### src/rtl/text_line_drawer.sv
// Line sequencer: walks a glyph buffer and issues one symbol-drawer job
// per glyph, with per-glyph x offset and cursor flags.
module text_line_drawer #(
  parameter int MAX_LENGTH   = 32,
  parameter int ADDR_WIDTH   = 5,
  parameter int SYMBOL_PITCH = 8
) (
  input  logic                  clk,
  input  logic                  rst,
  input  logic                  buf_write_enable,
  input  logic [ADDR_WIDTH-1:0] buf_write_addr,
  input  logic [15:0]           buf_write_data,
  input  logic                  line_start,
  input  logic [15:0]           line_x,
  input  logic [15:0]           line_y,
  input  logic [ADDR_WIDTH:0]   line_length,
  input  logic [ADDR_WIDTH:0]   line_cursor,
  output logic                  line_ready,
  output logic                  line_done,
  output logic                  symbol_drawer_start,
  input  logic                  symbol_drawer_ready,
  output logic [15:0]           symbol_drawer_x,
  output logic [15:0]           symbol_drawer_y,
  output logic [15:0]           symbol_drawer_symbol,
  output logic                  symbol_drawer_cursor_left,
  output logic                  symbol_drawer_cursor_right
);

  typedef enum logic [1:0] {
    S_IDLE,
    S_LOAD,
    S_ISSUE,
    S_WAIT
  } state_t;

  localparam logic [ADDR_WIDTH:0] LEN_MAX = (ADDR_WIDTH+1)'(MAX_LENGTH);
  localparam logic [ADDR_WIDTH:0] LEN_ONE = (ADDR_WIDTH+1)'(1);
  localparam logic [ADDR_WIDTH:0] LEN_ZERO = '0;
  localparam logic [15:0] PITCH = 16'(SYMBOL_PITCH);

  state_t state_q, state_d;
  logic [ADDR_WIDTH-1:0] index_q, index_d;
  logic [ADDR_WIDTH:0] len_q, len_d;
  logic [ADDR_WIDTH:0] cur_q, cur_d;
  logic [15:0] lx_q, lx_d;
  logic [15:0] ly_q, ly_d;
  logic [15:0] ox_q, ox_d;
  logic [15:0] oy_q, oy_d;
  logic [15:0] osym_q, osym_d;
  logic ocl_q, ocl_d;
  logic ocr_q, ocr_d;
  logic done_q, done_d;

  logic [15:0] buf_mem_q [MAX_LENGTH];

  logic [ADDR_WIDTH:0] len_clamped;
  logic [ADDR_WIDTH:0] index_ext;
  logic [15:0] x_calc;
  logic last;

  // Buffer is plain storage: no reset, writable in every state.
  always_ff @(posedge clk) begin
    if (buf_write_enable) begin
      buf_mem_q[buf_write_addr] <= buf_write_data;
    end
  end

  always_comb begin
    len_clamped = (line_length > LEN_MAX) ? LEN_MAX : line_length;
    index_ext = {1'b0, index_q};
    last = (index_ext == (len_q - LEN_ONE));
    x_calc = lx_q + (16'(index_q) * PITCH);
  end

  always_comb begin
    state_d = state_q;
    index_d = index_q;
    len_d = len_q;
    cur_d = cur_q;
    lx_d = lx_q;
    ly_d = ly_q;
    ox_d = ox_q;
    oy_d = oy_q;
    osym_d = osym_q;
    ocl_d = ocl_q;
    ocr_d = ocr_q;
    done_d = 1'b0;
    unique case (state_q)
      S_IDLE: begin
        if (line_start) begin
          lx_d = line_x;
          ly_d = line_y;
          cur_d = line_cursor;
          len_d = len_clamped;
          index_d = '0;
          if (len_clamped == LEN_ZERO) begin
            done_d = 1'b1;
          end else begin
            state_d = S_LOAD;
          end
        end
      end
      S_LOAD: begin
        ox_d = x_calc;
        oy_d = ly_q;
        osym_d = buf_mem_q[index_q];
        ocl_d = (cur_q == index_ext);
        ocr_d = last && (cur_q == len_q);
        state_d = S_ISSUE;
      end
      S_ISSUE: begin
        if (symbol_drawer_ready) begin
          state_d = S_WAIT;
        end
      end
      S_WAIT: begin
        if (symbol_drawer_ready) begin
          if (last) begin
            done_d = 1'b1;
            state_d = S_IDLE;
          end else begin
            index_d = index_q + 1'b1;
            state_d = S_LOAD;
          end
        end
      end
      default: state_d = S_IDLE;
    endcase
  end

  always_ff @(posedge clk or posedge rst) begin
    if (rst) begin
      state_q <= S_IDLE;
      index_q <= '0;
      len_q <= '0;
      cur_q <= '0;
      lx_q <= '0;
      ly_q <= '0;
      ox_q <= '0;
      oy_q <= '0;
      osym_q <= '0;
      ocl_q <= 1'b0;
      ocr_q <= 1'b0;
      done_q <= 1'b0;
    end else begin
      state_q <= state_d;
      index_q <= index_d;
      len_q <= len_d;
      cur_q <= cur_d;
      lx_q <= lx_d;
      ly_q <= ly_d;
      ox_q <= ox_d;
      oy_q <= oy_d;
      osym_q <= osym_d;
      ocl_q <= ocl_d;
      ocr_q <= ocr_d;
      done_q <= done_d;
    end
  end

  // Start gates on the drawer's ready and the async-reset state.
  assign symbol_drawer_start = (state_q == S_ISSUE) && symbol_drawer_ready;
  assign line_ready = (state_q == S_IDLE);
  assign line_done = done_q;
  assign symbol_drawer_x = ox_q;
  assign symbol_drawer_y = oy_q;
  assign symbol_drawer_symbol = osym_q;
  assign symbol_drawer_cursor_left = ocl_q;
  assign symbol_drawer_cursor_right = ocr_q;

endmodule

### config.mk
export PLATFORM = asap7
export DESIGN_NAME = text_line_drawer
export DESIGN_NICKNAME = d
export VERILOG_FILES = /design/src/rtl/text_line_drawer.sv
export SDC_FILE = /design/constraint.sdc
export NUM_CORES = 1
export LEC_CHECK = 0
export BUFFER_PORTS_ARGS = -buffer_cell BUFx4_ASAP7_75t_R
export CORE_ASPECT_RATIO = 0.8
export CORE_MARGIN = 1.2
export CORE_UTILIZATION = 50
export CORNER = TC
export CTS_BUF_LIST = BUFx8_ASAP7_75t_R
export DETAILED_ROUTE_END_ITERATION = 8
export PLACE_DENSITY = 0.8
export SETUP_SLACK_MARGIN = 50.0
export SKIP_LAST_GASP = 1
export SLEW_MARGIN = 15
export SYNTH_ARGS = -nofsm -noshare
export SYNTH_HDL_FRONTEND = slang
export SYNTH_SLANG_ARGS = --single-unit
### constraint.sdc
# times in ps, capacitances in fF
create_clock -name clk -period 350 [get_ports clk]
set_clock_uncertainty 20 [all_clocks]
set_input_delay 52.5 -clock clk [delete_from_list [all_inputs] [get_ports clk]]
set_output_delay 52.5 -clock clk [all_outputs]
set_load 1 [all_outputs]
==> results of run 1 <==
==> state kept, by name (all words and copies together), names as in the netlist <==
| register | count |
|---|---|
| symbol_drawer_x | 16 |
| index_q | 5 |
| symbol_drawer_cursor_left | 1 |
| lx_q | 16 |
| line_done | 1 |
| ly_q | 16 |
| cur_q | 6 |
| symbol_drawer_y | 16 |
| symbol_drawer_symbol | 16 |
| len_q | 6 |
| symbol_drawer_cursor_right | 1 |
| buf_mem_q | 512 |
| state_q | 2 |
==> cell families after synthesis <==
| group | share of synthesized area |
|---|---|
| DFF | 0.453 |
| xor gates and xnor gates | 0.00928 |
| buffers and inverters | 0.0757 |
| other | 0.000105 |
| AOI/OAI and AO/OA | 0.243 |
| and+or+nand+nor | 0.217 |
| adders and majority gates | 0.00144 |
==> layout make-up <==
class	instances	area, um2
timing repair buffer	493	52.9
inverter	252	11.3
clock buffer	87	15.2
fill	3729	337
sequential	614	188
tap	236	6.88
multi-input combinational	2070	197
timing repair inverter	1	0.102
clock inverter	38	2.16
tie	102	4.46
==> critical path: cells and delay by family (launching register included) <==
| kind | cells | cell delay (ps) |
|---|---|---|
| buffers and inverters | 2 | 60 |
| DFF | 1 | 64 |
| and+or+nand+nor | 3 | 78 |
| AOI/OAI and AO/OA | 3 | 111 |
==> through the flow <==
step / power, mW / util / setup TNS (ps) / setup slack (ps) / hold WS (ps)
after floorplan: 6.30 / - / 0 / 2.54 / 34.8
after global placement: 6.89 / 0.537 / -8.18 / -3.86 / 37.1
after detailed placement: 6.92 / 0.537 / -12.2 / -4.88 / 38.5
after CTS: 8.77 / 0.582 / -13.5 / -3.99 / 0.295
after global routing: 9.15 / 0.587 / -129 / -13.7 / 0.564
final: 8.93 / 0.587 / -110 / -22.8 / 6.89
==> layout by cell type, fill, tap and decap left out, types with 8 or more instances in the layout <==
master	count
AO22x1	11
AND3x1	53
AND2x2	103
XNOR2x2	20
INVx2	10
DFFHQNx1	512
BUFx4f	9
OAI21x1	18
NOR2x1	445
BUFx12f	25
BUFx2	149
AO21x1	602
BUFx6f	71
DFFASRHQNx1	102
TIEHIx1	102
OA21x2	156
AND4x1	11
OR4x1	19
BUFx4	121
BUFx10	8
OA211x2	184
BUFx3	108
AOI22x1	13
INVx1	266
OR2x2	12
AND2x4	14
NAND2x1	287
OR3x1	58
BUFx8	87
INVx3	8
==> power by group <==
group,switching (mW),internal [mW]
registers,0.435,2.99
clock network,0.760,0.866
logic,1.70,2.18
total,2.90,6.03
==> path summary, 6_finish.rpt <==
kind / start / endpoint / cells after the start
max: index_q[0] / symbol_drawer_symbol[13] / 8
min reg2reg: symbol_drawer_x[12] / symbol_drawer_x[12] / 1
min: line_x[5] / lx_q[5] / 4
max reg2reg: index_q[0] / symbol_drawer_symbol[13] / 8
min in group asynchronous: rst / len_q[3] / 5
max in group asynchronous: rst / state_q[0] / 5
==> metal layers <==
metal	up-vias	global-route usage
M1	11300	-
M2	16400	0.301
M3	2557	0.235
M4	291	0.0391
M5	4	0.0243
M6	0	0
M7	-	0
==> what timing repair did <==
item | in CTS | in global routing
resized for setup | 69 | 40
setup endpoints to repair | 87 | 51
pin swaps | 34 | 28
setup buffers | 40 | 10
endpoints found under the hold margin | 389 | 2
hold buffers | 147 | 2
gates cloned | 9 | 4
==> results.cfg, run 1 <==
[status]
status = finished with violations
failed_checks = negative setup slack

[synth]
synth_area_leaders = DFFHQNx1, AO21x1, NOR2x1
synth_top_area_cell = DFFHQNx1
synth_warnings = 1
synth_common_cells = AO21x1, DFFHQNx1, NOR2x1, NAND2x1, BUFx2
syn_area_um2 = 415
ys_types = 40
synth_most_common_cell = AO21x1
ys_seq_area_frac = 0.453
syn-instance-count = 3207
ys_dominant_reg_cell = DFFHQNx1
synthArstFlopShare = 0.166
ys_ff_latch = 614
synth_top_cell_area_share = 0.360
avgSynthCellArea_um2 = 0.129

[critical_path]
max_stage_delay_ps = 64
crit_top_cell = OA211x2
worstPathMaxFanout = 42
critPathKind = flip-flop to flip-flop
path_cells = BUFx6f, BUFx16f, NAND2x1, OA211x2, OR3x1, OA211x2, OR3x1, OA211x2
critPathLaunchType = flip-flop
cp.required_ps = 415
cp_slowest_cell = DFFASRHQNx1
reg2reg_slack_ps = -23
end_kind = flip-flop
cp.arrival_ps = 438

[routing]
wl_m2_um = 3550
wire_per_inst_um = 2.62
top_layer = M6
wl_m3_um = 4660
drc_errors = 0
drtIter0Drc = 862
vias = 30500
avgViaCountPerCell = 7.85
m4_wirelength_um = 1690
wl_um = 10200
first_pass_iters = 7
antenna_left = 0

[floorplanning]
fp-row-count = 94
initial_utilization = 0.509
die_width_um = 34.6
num_io_pins = 123
core_area_um2 = 815
die_h_um = 28.2
die_area_um2 = 975

[sta]
slew_violations = 0
post-route-min-period_ps = 373
finalCritPeriodShare = 1.07
worst_slew_pin_slew_ps = 150
finalSetupViolCount = 14
relSlewSlack = 0.530
setup_slack_ps = -22.8
fmax_mhz = 2680
final_hold_viol_count = 0
rsz0062_at_grt = yes

[finish]
areaGrowthSynthToFinish_pct = 15.3
fin_cells = 3893
num-nets-final = 3675
drive_above_1_share = 0.308
antennaDiodeCount = 0
final_area_um2 = 478

[pwr]
power_density_nw_per_um2 = 18700
leakage_nw = 405
vdd_drop_max_uv = 8740

[global_routing]
overflow = 0
grt_pass1_vias = 27000
grt_max_degree = 60
grt_pass1_wl_um = 15100
grt.total_usage = 0.122

[worst_hold_path]
hp-class = input port to flip-flop

[clock_tree]
cts_buffer_depth = 3
cts_root_buf = BUFx8
clk_pin_slew_ps = 17
cts_sinks = 614
cts_buffers = 70
clock_latency_ps = 94
htree_num_levels = 3
cts_tree = done

[placement]
placed_area_um2 = 438
gp_congestion = 0.587
dp_hpwl_um = 6400
portBuffers = 122
post-place-cells = 3556

[job]
max_cap_violations = 0
Note: power is estimated with default switching activity, not from simulation.
==> run 2, diff against run 1 <==
Settings changed: CELL_PAD_IN_SITES_DETAIL_PLACEMENT set to 1, CELL_PAD_IN_SITES_GLOBAL_PLACEMENT set to 2, CORE_UTILIZATION 50 to 39, PLACE_DENSITY 0.8 to 0.89.
==> results.cfg, run 2 (synthesis results as in run 1) <==
[floorplanning]
initial_utilization = 0.395
num_io_pins = 123
die_h_um = 31.6
die_width_um = 38.9
core_area_um2 = 1050
die_area_um2 = 1230
fp-row-count = 107

[routing]
wire_per_inst_um = 2.89
antenna_left = 0
drc_errors = 0
wl_m2_um = 4640
wl_m3_um = 5230
first_pass_iters = 4
wl_um = 11400
avgViaCountPerCell = 7.82
vias = 30800
drtIter0Drc = 606
m4_wirelength_um = 1250

[pwr]
p_int_mw = 6.04
power_frac_comb = 0.437
power_density_nw_per_um2 = 18800
leakage_nw = 404
seqPwrFrac = 0.380
net-switching-power_mw = 2.96
vdd_drop_max_uv = 6040
switching_share = 0.329
clkPwrFrac = 0.183

[status]
failed_checks = negative setup slack
status = finished with violations

[clock_tree]
cts_buffer_depth = 3
clock_latency_ps = 95
cts_root_buf = BUFx8
cts_sinks = 614
cts_buffers = 75
cts_tree = done
clk_pin_slew_ps = 18
htree_num_levels = 3

[critical_path]
reg2reg_slack_ps = -13
critPathLaunchType = flip-flop
critPathKind = flip-flop to flip-flop
cp.arrival_ps = 428
end_kind = flip-flop
reg2reg_depth = 8
cp.required_ps = 414
worstPathMaxFanout = 26

[placement]
portBuffers = 122
dp_hpwl_um = 7190
gp_congestion = 0.582
placed_area_um2 = 439

[global_routing]
overflow = 0
grt_pass1_wl_um = 16200
grt_max_degree = 37
grt.total_usage = 0.105
grt_pass1_vias = 27800

[sta]
setup_slack_ps = -13.4
fmax_mhz = 2750
finalSetupViolCount = 20
final_hold_viol_count = 0
finalCritPeriodShare = 1.04
worst_slew_pin_slew_ps = 130
post-route-min-period_ps = 363
rsz0062_at_grt = yes
slew_violations = 0
relSlewSlack = 0.593

[finish]
nFillCells = 6551
largest_reg_flops = 512
layout_commonest_cell = AO21x1
areaGrowthSynthToFinish_pct = 15.6
antennaDiodeCount = 0
max_flop_register = buf_mem_q
utilization = 0.456
num-nets-final = 3685
drive_above_1_share = 0.308
layout_common_cells = AO21x1, DFFHQNx1, NOR2x1
final_area_um2 = 480

[job]
max_cap_violations = 0

[worst_hold_path]
hp-class = input port to asynchronous set/reset pin
[run 2: cell count changes in the layout (fill, tap and decap cells not counted), sizes merged]
cell / change
BUF: +8
INV: +8
NOR2: -1
CKINVDC: +1
AND2: -1
[run 2: routing by layer]
metal	global-route usage	vias up	part of all wire
M3	0.202	1803	0.46
M7	0	-	0
M6	0	0	0
M4	0.0262	255	0.11
M5	0.0189	0	0.025
M2	0.265	17400	0.41
M1	-	11400	-
[run 2: final timing paths]
path	start	to
min reg2reg	symbol_drawer_x[12]	symbol_drawer_x[12]
min	rst	lx_q[10]
min in group clk	symbol_drawer_ready	state_q[0]
max	index_q[0]	symbol_drawer_symbol[1]
max in group asynchronous	rst	lx_q[0]
max reg2reg	index_q[0]	symbol_drawer_symbol[1]
[run 2: power by group through the flow]
stage | Sequential [mW] | Combinational, mW | Clock [mW]
after floorplan | 3.42 | 2.88 | 0
after global placement | 3.47 | 3.48 | 0
after detailed placement | 3.48 | 3.50 | 0
after CTS | 3.42 | 3.75 | 1.65
after global routing | 3.45 | 4.09 | 1.73
final | 3.42 | 3.94 | 1.65
[run 2: metrics by stage]
stage | setup WS [ps] | TNS [ps] | hold WS (ps) | total power, mW | cells
3_3_place_gp | -4.79 | -23.5 | 36.9 | 6.95 | 3592
2_1_floorplan | 2.54 | 0 | 34.8 | 6.30 | 3308
6_report | -13.4 | -143 | 8.86 | 9.00 | 3940
4_1_cts | -3.24 | -9.11 | 1.75 | 8.82 | 3906
5_1_grt | -16.6 | -250 | 3.44 | 9.27 | 3940
3_5_place_dp | -7.72 | -32.3 | 37.5 | 6.98 | 3592
[run 2: final cells by class]
cell class | count | area (um2) | area share
multi-input cells | 2068 | 197 | 0.411
flip-flops and latches | 614 | 188 | 0.392
repair buffers | 501 | 53.0 | 0.111
clock buffers | 87 | 15.2 | 0.0317
inverters | 252 | 11.2 | 0.0234
well taps | 268 | 7.81 | 0.0163
tie cells | 102 | 4.46 | 0.00930
clock inverters | 48 | 2.71 | 0.00566
[run 2: worst max-delay path, cell delays in order (launching register included)]
cell	delay [ps]
DFFASRHQNx1	68
BUFx3	33
BUFx10	32
BUFx12f	32
NAND2x1	10
OA211x2	37
OR5x1	51
AND3x1	19
OA211x2	30
[run 2: what timing repair did]
item / CTS / global route
gates resized for setup: 51 / 49
setup buffers: 23 / 23
gates cloned: 4 / 11
setup endpoints to repair: 102 / 98
endpoints found under the hold margin: 376 / 0
hold buffers: 152 / 0
pin swaps: 14 / 13
==> run 3, diff against run 2 <==
Settings changed: CORE_UTILIZATION 39 to 43, PLACE_DENSITY 0.89 to 0.93.
Clock period 350 ps to 390 ps, I/O delays scaled along.
==> results.cfg, run 3 (synthesis results as in run 1) <==
[status]
status = complete, no violations

[clock_tree]
cts_buffer_depth = 3
clock_latency_ps = 92
cts_root_buf = BUFx8
clk_pin_slew_ps = 16
cts_sinks = 614
cts_tree = done
htree_num_levels = 3
cts_buffers = 72

[sta]
relSlewSlack = 0.523
worst_slew_pin_slew_ps = 153
finalSetupViolCount = 0
slew_violations = 0
finalCritPeriodShare = 0.957
finalSetupTns_ps = 0
post-route-min-period_ps = 373
fmax_mhz = 2680
whs_ps = 5.01
final_hold_viol_count = 0
setup_slack_ps = 16.9
rsz0062_at_grt = yes

[placement]
dp_hpwl_um = 7020
dpl_worst_slack_ps = 10.8
portBuffers = 122
gp_congestion = 0.581

[finish]
utilization = 0.493
antennaDiodeCount = 0
layout_common_cells = AO21x1, DFFHQNx1, NOR2x1
areaGrowthSynthToFinish_pct = 13.5
drive_above_1_share = 0.288
num-nets-final = 3598
largest_reg_flops = 512
layout_commonest_cell = AO21x1
max_flop_register = buf_mem_q

[floorplanning]
fp-row-count = 102
num_io_pins = 123
die_h_um = 30.2
initial_utilization = 0.435
die_area_um2 = 1120
core_area_um2 = 955
die_width_um = 37.1

[global_routing]
overflow = 0
grt_max_degree = 59
grt.total_usage = 0.114
grt_pass1_wl_um = 16000
grt_pass1_vias = 26900

[critical_path]
worstPathMaxFanout = 8
critPathLaunchType = flip-flop
cp.arrival_ps = 437
cp.required_ps = 454
end_kind = flip-flop
critPathKind = flip-flop to flip-flop

[routing]
drc_errors = 0
wl_m2_um = 4550
wl_m3_um = 5070
avgViaCountPerCell = 7.93
drtIter0Drc = 701
wl_um = 11100
wire_per_inst_um = 2.89
m4_wirelength_um = 1230
antenna_left = 0
first_pass_iters = 4
vias = 30500

[pwr]
net-switching-power_mw = 2.60
leakage_nw = 391
power_density_nw_per_um2 = 16900
vdd_drop_max_uv = 5680
clkPwrFrac = 0.189
seqPwrFrac = 0.386
switching_share = 0.326
finalPower_mw = 7.98
p_int_mw = 5.38
power_frac_comb = 0.426

[worst_hold_path]
hp-class = input port to flip-flop

[job]
max_cap_violations = 0
-- run 3: changes by cell type in the layout (fill, tap and decap cells not counted), moves of 9 or more --
cell and delta:
BUFx2 -47, BUFx3 -16, BUFx6f -15, AND2x2 -11, AND2x4 +11, BUFx12f -10
BUFx8 +9
-- run 3: worst max-delay path: stages, from the launching register on --
cell	delay, ps
DFFASRHQNx1	72
BUFx6f	32
BUFx4	38
BUFx6f	22
OA211x2	37
OR3x1	31
OA211x2	36
OR3x1	33
OA211x2	38
-- run 3: power groups by stage --
| stage | clock [mW] | sequential [mW] | combinational [mW] |
|---|---|---|---|
| final | 1.51 | 3.08 | 3.40 |
| after detailed placement | 0 | 3.13 | 3.04 |
| after CTS | 1.51 | 3.07 | 3.27 |
| after global routing | 1.57 | 3.11 | 3.52 |
| after global placement | 0 | 3.12 | 3.02 |
| after floorplan | 0 | 3.07 | 2.54 |
-- run 3: timing repair --
action	in CTS	in global routing
pin swaps	21	22
gates cloned	11	6
hold endpoints to repair	120	1
setup buffers	24	20
setup endpoints to repair	30	29
resized for setup	79	21
hold buffers	104	1
-- run 3: metrics by stage --
stage | std cells | cell area, um2
2_1_floorplan | 3308 | 420
3_3_place_gp | 3543 | 434
3_5_place_dp | 3543 | 434
4_1_cts | 3815 | 467
5_1_grt | 3842 | 471
6_report | 3842 | 471
-- run 3: worst paths after layout --
check	to	slack [ps]	cells after the start	start
worst min register to register	symbol_drawer_x[12]	39	1	symbol_drawer_x[12]
min in group asynchronous	lx_q[13]	13	4	rst
worst max register to register	symbol_drawer_symbol[7]	17	8	index_q[1]
worst max-delay path	symbol_drawer_symbol[7]	17	8	index_q[1]
max in group asynchronous	ly_q[0]	219	5	rst
worst min-delay path	buf_mem_q[4][11]	5	2	buf_write_data[11]
-- run 3: layout make-up --
type | count | area (um2)
clock buffer | 93 | 16.3
sequential | 614 | 188
tap | 256 | 7.46
inverter | 252 | 11.3
multi-input combinational | 2067 | 197
tie | 102 | 4.46
fill | 6118 | 484
timing repair inverter | 1 | 0.0875
timing repair buffer | 417 | 44.6
clock inverter | 40 | 1.91
-- run 3: per-layer routing --
layer / vias up / GRT usage / share of wire
M4: 232 / 0.0250 / 0.11
M3: 1882 / 0.221 / 0.46
M1: 11200 / - / -
M2: 17200 / 0.292 / 0.41
M5: 2 / 0.0184 / 0.021
M7: - / 0 / 0
M6: 0 / 0 / 0.00027
